`src/rtl/sw_alloc_rr.sv`:
```
// Switch allocator for a 5-port mesh router (N,E,S,W,L).
// Each output port runs its own round-robin arbiter. Every grant is gated by
// that output's obuf_rdy, and the winner drives the crossbar select.
// Copy-mode packets keep their unsent outputs in a pending mask until every
// copy has been sent. Grants and selects are combinational; pointers, pending
// masks and per-input state are registered.
module sw_alloc_rr #(
  parameter int NPORT = 5,
  parameter int SELW  = 3
) (
  input  logic                  clk,
  input  logic                  rst_n,
  input  logic [NPORT-1:0]      in_vld,
  input  logic [NPORT*5-1:0]    in_req,
  input  logic [NPORT-1:0]      in_cpy,
  input  logic [NPORT-1:0]      obuf_rdy,
  output logic [NPORT*5-1:0]    gnt,
  output logic [NPORT-1:0]      out_vld,
  output logic [NPORT*SELW-1:0] out_sel,
  output logic [NPORT-1:0]      in_done,
  output logic [NPORT-1:0]      in_busy
);

  localparam logic [0:0]      ST_IDLE   = 1'b0;
  localparam logic [0:0]      ST_ACTIVE = 1'b1;
  localparam logic [SELW-1:0] SEL_NONE  = {SELW{1'b1}};

  logic [NPORT-1:0]       state_r;   // one bit per input, ST_IDLE / ST_ACTIVE
  logic [NPORT-1:0][4:0]  pend_r;    // outputs still owed to an ACTIVE input
  logic [NPORT-1:0][2:0]  ptr_r;     // round-robin start index per output

  logic [NPORT-1:0][4:0]  eff_s;     // effective request mask per input
  logic [NPORT-1:0][4:0]  cand_s;    // candidate inputs per output
  logic [NPORT-1:0][3:0]  pick_s;    // {found, winner index} per output
  logic [NPORT-1:0][4:0]  rem_s;     // requested outputs not granted this cycle

  // Isolate the lowest set bit of a request mask (unicast picks one output).
  function automatic logic [4:0] lowest_bit(input logic [4:0] m);
    return m & (~m + 5'd1);
  endfunction

  // Round-robin search starting at ptr, increasing index mod 5.
  // The search runs from the farthest offset down, so the last match kept
  // is the one nearest to ptr.
  function automatic logic [3:0] rr_pick(input logic [4:0] cand, input logic [2:0] ptr);
    logic [3:0] res;
    logic [3:0] idx;
    res = {1'b0, 3'd7};
    for (int k = 4; k >= 0; k--) begin
      idx = {1'b0, ptr} + 4'(k);
      if (idx >= 4'd5) begin
        idx = idx - 4'd5;
      end else begin
        idx = idx;
      end
      if (cand[idx[2:0]]) begin
        res = {1'b1, idx[2:0]};
      end else begin
        res = res;
      end
    end
    return res;
  endfunction

  // Effective request per input.
  // While reset is asserted every request is masked, so no grant leaks out.
  always_comb begin
    eff_s = '0;
    for (int i = 0; i < NPORT; i++) begin
      if (!rst_n || !in_vld[i]) begin
        eff_s[i] = 5'd0;
      end else if (state_r[i] == ST_ACTIVE) begin
        eff_s[i] = pend_r[i];
      end else if (in_cpy[i]) begin
        eff_s[i] = in_req[5*i +: 5];
      end else begin
        eff_s[i] = lowest_bit(in_req[5*i +: 5]);
      end
    end
  end

  // Transpose the effective requests into per-output candidate sets and pick winners.
  always_comb begin
    cand_s = '0;
    pick_s = '0;
    for (int j = 0; j < NPORT; j++) begin
      for (int i = 0; i < NPORT; i++) begin
        cand_s[j][i] = eff_s[i][j];
      end
      pick_s[j] = rr_pick(cand_s[j], ptr_r[j]);
    end
  end

  // Gate the winners with output readiness and drive grants and crossbar selects.
  always_comb begin
    gnt     = '0;
    out_vld = '0;
    out_sel = '1;
    for (int j = 0; j < NPORT; j++) begin
      if (obuf_rdy[j] && pick_s[j][3]) begin
        out_vld[j]               = 1'b1;
        out_sel[SELW*j +: SELW]  = SELW'(pick_s[j][2:0]);
        for (int i = 0; i < NPORT; i++) begin
          if (pick_s[j][2:0] == 3'(i)) begin
            gnt[5*i+j] = 1'b1;
          end else begin
            gnt[5*i+j] = 1'b0;
          end
        end
      end else begin
        out_vld[j]              = 1'b0;
        out_sel[SELW*j +: SELW] = SEL_NONE;
      end
    end
  end

  // Remaining copies and completion pulse per input.
  always_comb begin
    rem_s   = '0;
    in_done = '0;
    for (int i = 0; i < NPORT; i++) begin
      rem_s[i] = eff_s[i] & ~gnt[5*i +: 5];
      if ((eff_s[i] != 5'd0) && (rem_s[i] == 5'd0)) begin
        in_done[i] = 1'b1;
      end else begin
        in_done[i] = 1'b0;
      end
    end
  end

  assign in_busy = state_r;

  // Advance the round-robin pointers. Also update each input's state and pending copies.
  always_ff @(posedge clk or negedge rst_n) begin
    if (!rst_n) begin
      state_r <= '0;
      pend_r  <= '0;
      ptr_r   <= '0;
    end else begin
      for (int j = 0; j < NPORT; j++) begin
        if (out_vld[j]) begin
          ptr_r[j] <= (pick_s[j][2:0] == 3'd4) ? 3'd0 : pick_s[j][2:0] + 3'd1;
        end else begin
          ptr_r[j] <= ptr_r[j];
        end
      end
      for (int i = 0; i < NPORT; i++) begin
        if (eff_s[i] != 5'd0) begin
          if (rem_s[i] == 5'd0) begin
            state_r[i] <= ST_IDLE;
            pend_r[i]  <= 5'd0;
          end else if ((state_r[i] == ST_ACTIVE) || in_cpy[i]) begin
            state_r[i] <= ST_ACTIVE;
            pend_r[i]  <= rem_s[i];
          end else begin
            // Unicast that lost arbitration: re-request from in_req next cycle.
            state_r[i] <= ST_IDLE;
            pend_r[i]  <= 5'd0;
          end
        end else if ((state_r[i] == ST_ACTIVE) && !in_vld[i]) begin
          // Packet withdrawn mid copy: drop the remaining copies silently.
          state_r[i] <= ST_IDLE;
          pend_r[i]  <= 5'd0;
        end else begin
          state_r[i] <= state_r[i];
          pend_r[i]  <= pend_r[i];
        end
      end
    end
  end

endmodule

```
`config.mk`:
```
export PLATFORM = ihp-sg13g2
export DESIGN_NAME = sw_alloc_rr
export DESIGN_NICKNAME = d
export VERILOG_FILES = /design/src/rtl/sw_alloc_rr.sv
export SDC_FILE = /design/constraint.sdc
export NUM_CORES = 1
export LEC_CHECK = 0
export BUFFER_PORTS_ARGS = -buffer_cell sg13g2_buf_4
export CAP_MARGIN = 10
export CORE_ASPECT_RATIO = 2
export CORE_UTILIZATION = 62
export DETAILED_ROUTE_END_ITERATION = 6
export GPL_ROUTABILITY_DRIVEN = 0
export PLACE_DENSITY = 0.88
export SLEW_MARGIN = 40
export SYNTH_ARGS = -nofsm -noshare
export SYNTH_HDL_FRONTEND = slang
export SYNTH_SLANG_ARGS = --single-unit
```
`constraint.sdc`:
```
create_clock -name clk -period 6.2 [get_ports clk]
set_clock_uncertainty 0.2 [all_clocks]
set_input_delay 1.86 -clock clk [delete_from_list [all_inputs] [get_ports clk]]
set_output_delay 1.86 -clock clk [all_outputs]
set_load 0.005 [all_outputs]
```
==> results of run 1 <==
[report_power, final]
part	switching (uW)	total (uW)	internal, uW
registers	72.0	612	540
logic	1060	1810	754
clock network	88.3	197	108
total	1220	2620	1400
[placed cells by master, fill, tap and decap left out, types with 29 or more instances in the layout]
cell type,n
nand2_1,118
nor2b_1,31
nand2b_1,49
inv_1,59
a21oi_1,74
o21ai_1,116
a21o_1,39
and2_1,39
buf_4,96
dfrbpq_1,45
a221oi_1,43
a22oi_1,46
buf_1,141
nor2_1,112
nand3_1,49
nor3_1,29
[per-stage QoR]
stage | setup slack, ns | power (uW) | cell area [um^2] | cells | hold slack, ns
after CTS | 0.0893 | 2540 | 14200 | 1274 | 0.0852
after floorplan | 0.635 | 1800 | 12700 | 1141 | 0.0614
after global routing | -0.0326 | 2790 | 14500 | 1298 | 0.108
after detailed placement | 0.0912 | 2340 | 14000 | 1262 | 0.0768
after global placement | 0.0925 | 2310 | 14000 | 1262 | 0.0716
final | 0.120 | 2620 | 14500 | 1298 | 0.0894
[logic make-up (layout without fill, tap and decap cells)]
kind of cell | after synthesis | after routing | share of synthesized area
mux | 13 | 13 | 0.0202
buf+inv | 169 | 326 | 0.109
simple gates | 583 | 583 | 0.418
xor+xnor | 10 | 10 | 0.0115
compound gates | 321 | 321 | 0.267
flops | 45 | 45 | 0.174
[critical path, cell delays in order]
cell and delay (ns):
buf_4 0.07, and2_1 0.07, a221oi_1 0.27, buf_1 0.15, nand3b_1 0.10, nand4_1 0.27, a21oi_1 0.23, nand3_1 0.14
o21ai_1 0.24, nand2b_1 0.14, o21ai_1 0.15, and4_1 0.15, and2_1 0.10, buf_4 0.08
[sequential cells by signal (all words and copies together) (netlist names)]
register,count
pend_r,25
ptr_r,15
in_busy,5
[path summary, 6_finish.rpt]
| kind | start | cells past startpoint | endpoint |
|---|---|---|---|
| max | in_cpy[3] | 14 | in_done[2] |
| min | pend_r[9] | 2 | pend_r[9] |
| max reg2reg | ptr_r[2] | 15 | in_busy[4] |
| min reg2reg | pend_r[9] | 2 | pend_r[9] |
| max in group asynchronous | rst_n | 4 | ptr_r[0] |
| min in group asynchronous | rst_n | 1 | pend_r[5] |
[what timing repair did]
action / 4_1_cts / 5_1_grt
endpoints found under the setup margin: 0 / 5
hold buffers: 0 / 0
setup buffers: 0 / 24
gates resized for setup: 0 / 18
[cell type report]
| class | instances | area [um^2] | area share |
|---|---|---|---|
| multi-input combinational | 927 | 9120 | 0.629 |
| sequential | 45 | 2200 | 0.152 |
| clock inverter | 3 | 16.3 | 0.00113 |
| clock buffer | 9 | 212 | 0.0146 |
| timing repair buffer | 256 | 2620 | 0.181 |
| inverter | 58 | 319 | 0.0220 |
[layer usage]
metal	part of all wire	vias up	track usage
Metal5	0.0029	-	0
Metal4	0.23	20	0.0691
Metal3	0.33	1066	0.172
Metal2	0.44	4262	0.413
Metal1	-	4373	-
==> metrics.txt, run 1 <==
outcome finished clean; CTS Buffer Depth 2; # DRC 0; GRT overflow 0; synthesized flop and latch total 45; Final Max Slew Viols 0; crit start category input port; hpwl dp around 31,000 um; VDD IR max 2.89 mV; Worst EP arrival roughly 4 ns; wl on Metal2 16,400 um; Metal4 wirelength from detailed routing 8670 um; Clk Latency, worst-skew pair 0.18 ns; Fillers 1,038; Die Y 237 um; post-synth top area share 0.174; Post-Syn Area 12,700 um^2; worst-path maximum fanout 5; initial antenna violation count 0; setup slack, reg-to-reg 3.38 ns; top cells by area, synth dfrbpq_1, o21ai_1, nand2_1; CP Data Required Time 4.14 ns; min Tclk post-route 6.08 ns; worst min-delay path class reg2reg; WS Path Type in2out; clock root buffer buf_8; share of post-route cells with drive strength above 1 0.125; WL final 37,600 um; dominant synthesized flop cell dfrbpq_1; Leak Pwr about 0.43 uW; slew at the pin closest to its max-slew limit approximately 0.41 ns; Area growth, synth to finish 14.5%; area of the core roughly 20,000 um^2; I/O Pins 97; row count 53; CP Capture Type output port; Yosys top cell by area dfrbpq_1; Via Count 9,721; ANT cells 0; Post-synth top cells nand2_1, o21ai_1, nor2_1; vias in the first global route just over 8k; Max-Slew Margin vs Limit 0.835; MaxCap Viol Count 0; Clock transition at path regs 0.03 ns; GR Util All Layers 0.155; Die X around 140 um; DR WL/cell 29.0 um; DRT Pass-1 Iters 7; Yosys cell types 39; Mapped Cells 1,141; CTS tree built; Nets 1,339; warnings from Yosys 1; initial core utilization 0.630; Fin. Hold Viols 0; Metal3 WL around 12,000 um; setup TNS 0 ns; Clock Sinks 45; H-Tree Depth 3; syn nets around 1.2k; Fmax achieved around 160 MHz; final core utilization 0.721; most numerous cell in the Yosys netlist nand2_1; DR vias/cell between 7 and 8; port bufs 96; largest net degree at the start of global routing 9; Die ar. 32,200 um^2; register area share after synthesis 0.174; # setup viols final 0; initial drt markers 1,299; Post-DRT Antenna Nets 0; Num CTS Buffers 9; fin crit share 0.981; Syn Area/Cell 11.1 um^2; max-fanout violation count 0; tap cells 0; first-pass GRT wire length 56,100 um; total power divided by cell area 181 nW/um^2
Power figures use the tool's default switching activity.
==> run 2, diff against run 1 <==
--- a/config.mk
+++ b/config.mk
@@ -7,7 +7,6 @@
 export LEC_CHECK = 0
 export BUFFER_PORTS_ARGS = -buffer_cell sg13g2_buf_4
 export CAP_MARGIN = 10
-export CORE_ASPECT_RATIO = 2
 export CORE_UTILIZATION = 62
 export DETAILED_ROUTE_END_ITERATION = 6
 export GPL_ROUTABILITY_DRIVEN = 0
==> run 2 against run 1 <==
  * Critical path depth up 2
  * Cell area barely moved
  * Hold slack better by 0.0038 ns
==> metrics.txt, run 2 (synthesized netlist as in run 1, its figures left out) <==
outcome finished clean; vias in the first global route 8,578 (+3.3%); Num CTS Buffers 9 (unchanged); max-fanout violation count 0 (unchanged); initial drt markers 1,317 (+1.4%); Clock transition at path regs 0.03 ns (about the same); Die Y 178 um (-25%); CP max stage delay 0.25 ns (-0.02 ns); share of post-route cells with drive strength above 1 0.123 (-0.00134); MaxCap Viol Count 0 (unchanged); most common cell after layout, fill and taps aside buf_1; Leak Pwr 0.414 uW (-4.4%); # DRC 0 (unchanged); GRT overflow 0 (unchanged); hold path cells 2 (unchanged); Clk Latency, worst-skew pair 0.18 ns (about the same); Fin. Hold Viols 0 (unchanged); crit start category input port; slowest CP cell a221oi_1; min Tclk post-route 6.17 ns (+0.0873 ns); ANT cells 0 (unchanged); area of the core 19,900 um^2 (-0.79%); Die ar. 31,600 um^2 (-1.9%); DRT Pass-1 Iters 7 (unchanged); Max-Slew Margin vs Limit 0.811 (-0.0236); CTS Buffer Depth 2 (unchanged); clock root buffer buf_8; total power divided by cell area 179 nW/um^2 (-0.93%); max reg flops 25 (unchanged); initial core utilization 0.635 (+0.00504); WS Path Type in2out; Via Count 9,475 (-2.5%); port bufs 96 (unchanged); # setup viols final 0 (unchanged); Pwr Total 2600 uW (-0.86%); hold_buf cts 0 (unchanged); Largest Register pend_r; Fillers 1,056 (+1.7%); launch point of the worst reg-to-reg path in_busy[2]; first-pass GRT wire length 54,900 um (-2.2%); Worst EP arrival 4.11 ns (+0.09 ns); DR WL/cell 27.1 um (-6.5%); Largest delay share family, worst path compound AO/OA/AOI/OAI gates; fin crit share 0.995 (+0.0141); CP Capture Type output port; CTS tree built; crit path launch rst_n; Clock Sinks 45 (unchanged); Cell Chain, Critical Path buf_4 > buf_2 > nand2_2 > a21oi_2 > nand2_1 > a221oi_1 > buf_2 > a21oi_1 > a221oi_1 > o21ai_1 > buf_1 > or2_1 > o21ai_1 > nor2b_1 > and2_1 > buf_4; H-Tree Depth 3 (unchanged); Final Max Slew Viols 0 (unchanged); placed cell count 1,266 (+0.32%); Nets 1,345 (+0.45%); worst min-delay path class reg2reg; row count 37 (-30%); WL final 35,300 um (-6.1%); Crit path depth 16 (+2); final hold slack 0.0931 ns (+0.00376 ns); Post-Layout Cell Count 1,304 (+0.46%); tap cells 0 (unchanged); VDD IR max 7.21 mV (+150%); Fmax achieved 162 MHz (-1.4%); largest net degree at the start of global routing 9 (unchanged); DR vias/cell 7.27 (-3.0%); initial antenna violation count 0 (unchanged); CP Data Required Time 4.14 ns (about the same); I/O Pins 97 (unchanged); Reg2Reg Depth 16 (+1); Post-DRT Antenna Nets 0 (unchanged); GR Util All Layers 0.146 (-0.00902); most frequent cells in the layout buf_1, nand2_1, o21ai_1; CP bufs+invs 5 (+2); worst-path maximum fanout 8 (+3); Area growth, synth to finish 14.6% (about the same); min-delay src pend_r[19]; Die X 178 um (+31%); slew at the pin closest to its max-slew limit 0.473 ns (+0.0592 ns); hpwl dp 28,900 um (-7.0%)
## run 2: cell types whose count changed in the layout (fill, tap and decap cells not counted), moves of 2 or more
cell / before / now
buf_2: 17 / 21
buf_1: 141 / 144
and2_2: 5 / 3
and2_1: 39 / 41
buf_8: 11 / 9
## run 2: worst min-delay path: cells and delay by family, from the launching register on
| kind | cells | cell delay (ns) |
|---|---|---|
| and+or+nand+nor | 1 | 0.04 |
| AOI/OAI and AO/OA | 1 | 0.04 |
| DFF | 1 | 0.18 |
## run 2: path summary, 6_finish.rpt
check / to / slack [ns]
hold / removal: pend_r[19] / 0.09
max in group asynchronous: ptr_r[7] / 3.44
min in group asynchronous: pend_r[3] / 1.68
setup reg to reg: in_busy[0] / 3.30
setup / recovery: in_done[0] / 0.03
hold reg to reg: pend_r[19] / 0.09
## run 2: cell type report
class                      count  area, um^2  area share
clock buffer                   9         212      0.0146
multi-input combinational    927        9100       0.628
sequential                    45        2200       0.152
inverter                      58         319      0.0220
timing repair buffer         262        2640       0.182
clock inverter                 3        16.3     0.00113
## run 2: routing by layer
| layer | vias up | global-route usage | wire length (um) |
|---|---|---|---|
| Metal4 | 37 | 0.0180 | 4540 |
| Metal2 | 4287 | 0.376 | 16200 |
| Metal1 | 4379 | - | - |
| Metal3 | 772 | 0.211 | 14300 |
| Metal5 | - | 0 | 249 |
## run 2: repair_timing
action,CTS,global route
setup buffers,0,26
resized for setup,0,13
setup endpoints to repair,0,5
## run 2: power breakdown
group	internal (uW)	total [uW]	switching, uW
registers	540	601	60.4
clock network	108	193	84.8
logic	751	1810	1060
total	1400	2600	1200
## run 2: metrics by stage
step,TNS [ns],utilization,setup WS (ns),area [um^2]
global placement,0,0.704,0.119,14000
finish,0,0.727,0.0329,14500
floorplan,0,-,0.635,12700
CTS,0,0.715,0.0672,14300
global route,-0.295,0.727,-0.111,14500
detailed placement,0,0.704,0.0762,14000
==> run 3, diff against run 2 <==
==> config.mk (replaced) <==
export PLATFORM = ihp-sg13g2
export DESIGN_NAME = sw_alloc_rr
export DESIGN_NICKNAME = d
export VERILOG_FILES = /design/src/rtl/sw_alloc_rr.sv
export SDC_FILE = /design/constraint.sdc
export NUM_CORES = 1
export LEC_CHECK = 0
export CAP_MARGIN = 10
export CORE_UTILIZATION = 65
export DETAILED_ROUTE_END_ITERATION = 6
export DONT_BUFFER_PORTS = 1
export GPL_ROUTABILITY_DRIVEN = 0
export PLACE_DENSITY = 0.85
export SYNTH_ARGS = -nofsm -noshare
export SYNTH_HDL_FRONTEND = slang
export SYNTH_SLANG_ARGS = --single-unit
==> run 3 against run 2 <==
  * Non-clock buffer count is 139 lower
  * Sequential power about the same
  * Critical path depth down 3
  * Combinational power is 13% lower
  * Final cell count is 11% lower
  * Clock-buffer cell count unchanged
  * Setup slack better by 0.076 ns
  * Cell area down 12%
  * Total power decreased by 8.9%
  * Wire length is 4.8% lower
  * Hold slack got worse by 0.0047 ns
  * Clock power grew 3%
==> metrics.txt, run 3 (synthesized netlist as in run 1, its figures left out) <==
Leak Pwr 0.436 uW (+5.4%); DR vias/cell 7.60 (+4.6%); ANT cells 0 (unchanged); area of the core 18,900 um^2 (-5.0%); CTS Buffer Depth 2 (unchanged); Die X 175 um (-1.9%); VDD IR max 3.18 mV (-56%); Worst EP arrival 4.03 ns (-0.08 ns); Fillers 1,041 (-1.4%); Metal4 wirelength from detailed routing 4360 um (-4.0%); I/O Pins 97 (unchanged); setup slack, reg-to-reg 3.21 ns (-0.09 ns); Fmax achieved 164 MHz (+1.2%); most common cell after layout, fill and taps aside nand2_1; min Tclk post-route 6.09 ns (-0.0758 ns); initial antenna violation count 0 (unchanged); CTS tree built; max reg flops 25 (unchanged); Cell Chain, Critical Path nor4_1 > a221oi_1 > buf_2 > nand3b_1 > a221oi_1 > a21oi_1 > a221oi_1 > o21ai_1 > buf_1 > or2_1 > o21ai_1 > nor2b_1 > and2_1; row count 36 (-2.7%); hold_buf cts 0 (unchanged); Largest Register pend_r; placed cell count 1,148 (-9.3%); first-pass GRT wire length 52,300 um (-4.6%); launch point of the worst reg-to-reg path ptr_r[0]; unrepaired setup endpoints after global routing true; WS Path Type in2out; Post-DRT Antenna Nets 0 (unchanged); Clock Sinks 45 (unchanged); DR WL/cell 28.9 um (+6.5%); Die Y 175 um (-1.9%); total power divided by cell area 186 nW/um^2 (+3.8%); Clk Latency, worst-skew pair 0.18 ns (about the same); GRT overflow 0 (unchanged); slew at the pin closest to its max-slew limit 0.513 ns (+0.0396 ns); Final Cell Area 12,700 um^2 (-12%); MaxCap Viol Count 0 (unchanged); Clock transition at path regs 0.03 ns (about the same); Fin. Hold Viols 0 (unchanged); most frequent CP cell a221oi_1; Final Max Slew Viols 0 (unchanged); Die ar. 30,500 um^2 (-3.7%); largest net degree at the start of global routing 57 (+48); Pwr Total 2370 uW (-8.9%); initial core utilization 0.668 (+0.0334); crit start category input port; final setup margin 0.109 ns (+0.0758 ns); Via Count 8,857 (-6.5%); dpl ws 0.132 ns (+0.0559 ns); share of post-route cells with drive strength above 1 0.0369 (-0.0866); vias in the first global route 8,035 (-6.3%); DRT Pass-1 Iters 5 (-2); max-fanout violation count 0 (unchanged); CP Data Required Time 4.14 ns (about the same); WL final 33,600 um (-4.8%); fin crit share 0.982 (-0.0122); # setup viols final 0 (unchanged); most frequent cells in the layout nand2_1, o21ai_1, buf_1; hpwl dp 27,200 um (-6.0%); RR Endpoint in_busy[0]; crit path launch in_req[15]; tap cells 0 (unchanged); Max-Slew Margin vs Limit 0.795 (-0.0158); dpl cell area 12,500 um^2 (-11%); worst min-delay path class reg2reg; CP Capture Type output port; Reg2Reg Depth 14 (-2); worst-path maximum fanout 5 (-3); initial drt markers 1,176 (-11%); Nets 1,206 (-10%); H-Tree Depth 3 (unchanged); CP max stage delay 0.25 ns (about the same); slowest CP cell a221oi_1; # DRC 0 (unchanged); final hold slack 0.0885 ns (-0.00468 ns); clock root buffer buf_8; wl on Metal2 14,800 um (-8.9%); Area growth, synth to finish 0.602%; Post-Layout Cell Count 1,165 (-11%); Critical Path Sink in_done[0]; outcome finished clean; Num CTS Buffers 9 (unchanged); port bufs 0 (-100%); GR Util All Layers 0.145 (-0.000968); Metal3 WL 14,300 um (+0.10%)
[run 3: worst min-delay path by stage]
stage	startpoint	to	cells past startpoint
floorplan	pend_r[11]	pend_r[11]	2
global placement	pend_r[11]	pend_r[11]	2
detailed placement	pend_r[9]	pend_r[9]	2
CTS	pend_r[11]	pend_r[11]	2
global route	pend_r[19]	pend_r[19]	2
finish	pend_r[11]	pend_r[11]	2
[run 3: per-stage QoR]
| step | TNS, ns | util |
|---|---|---|
| 5_1_grt | -0.0373 | 0.672 |
| 4_1_cts | 0 | 0.670 |
| 6_report | 0 | 0.672 |
| 2_1_floorplan | 0 | - |
| 3_5_place_dp | 0 | 0.658 |
| 3_3_place_gp | 0 | 0.658 |
[run 3: what timing repair did]
item | CTS | global route
setup endpoints to repair | 0 | 5
setup buffers | 0 | 5
gates resized for setup | 0 | 1
[run 3: worst max-delay path, delay by kind of cell]
kind | cells | cell delay, ns
AO/OA/AOI/OAI | 6 | 1.20
AND/OR/NAND/NOR | 5 | 0.70
buffers and inverters | 2 | 0.27
[run 3: area by class of cell]
cell class	instances	area, um^2	area share
flip-flops and latches	45	2200	0.173
clock buffers	9	212	0.0167
inverters	58	319	0.0251
repair buffers	123	907	0.0713
multi-input cells	927	9070	0.713
clock inverters	3	16.3	0.00128
[run 3: routing by layer]
metal   GRT usage  part of all wire  up-vias
Metal5          0            0.0046        -
Metal1          -                 -     4090
Metal3      0.216              0.43      708
Metal4     0.0171              0.13       40
Metal2      0.369              0.44     4019
[run 3: where the power goes]
part	internal (uW)	switching, uW
clock	108	89.0
combinational	576	997
sequential	541	58.7
total	1220	1140
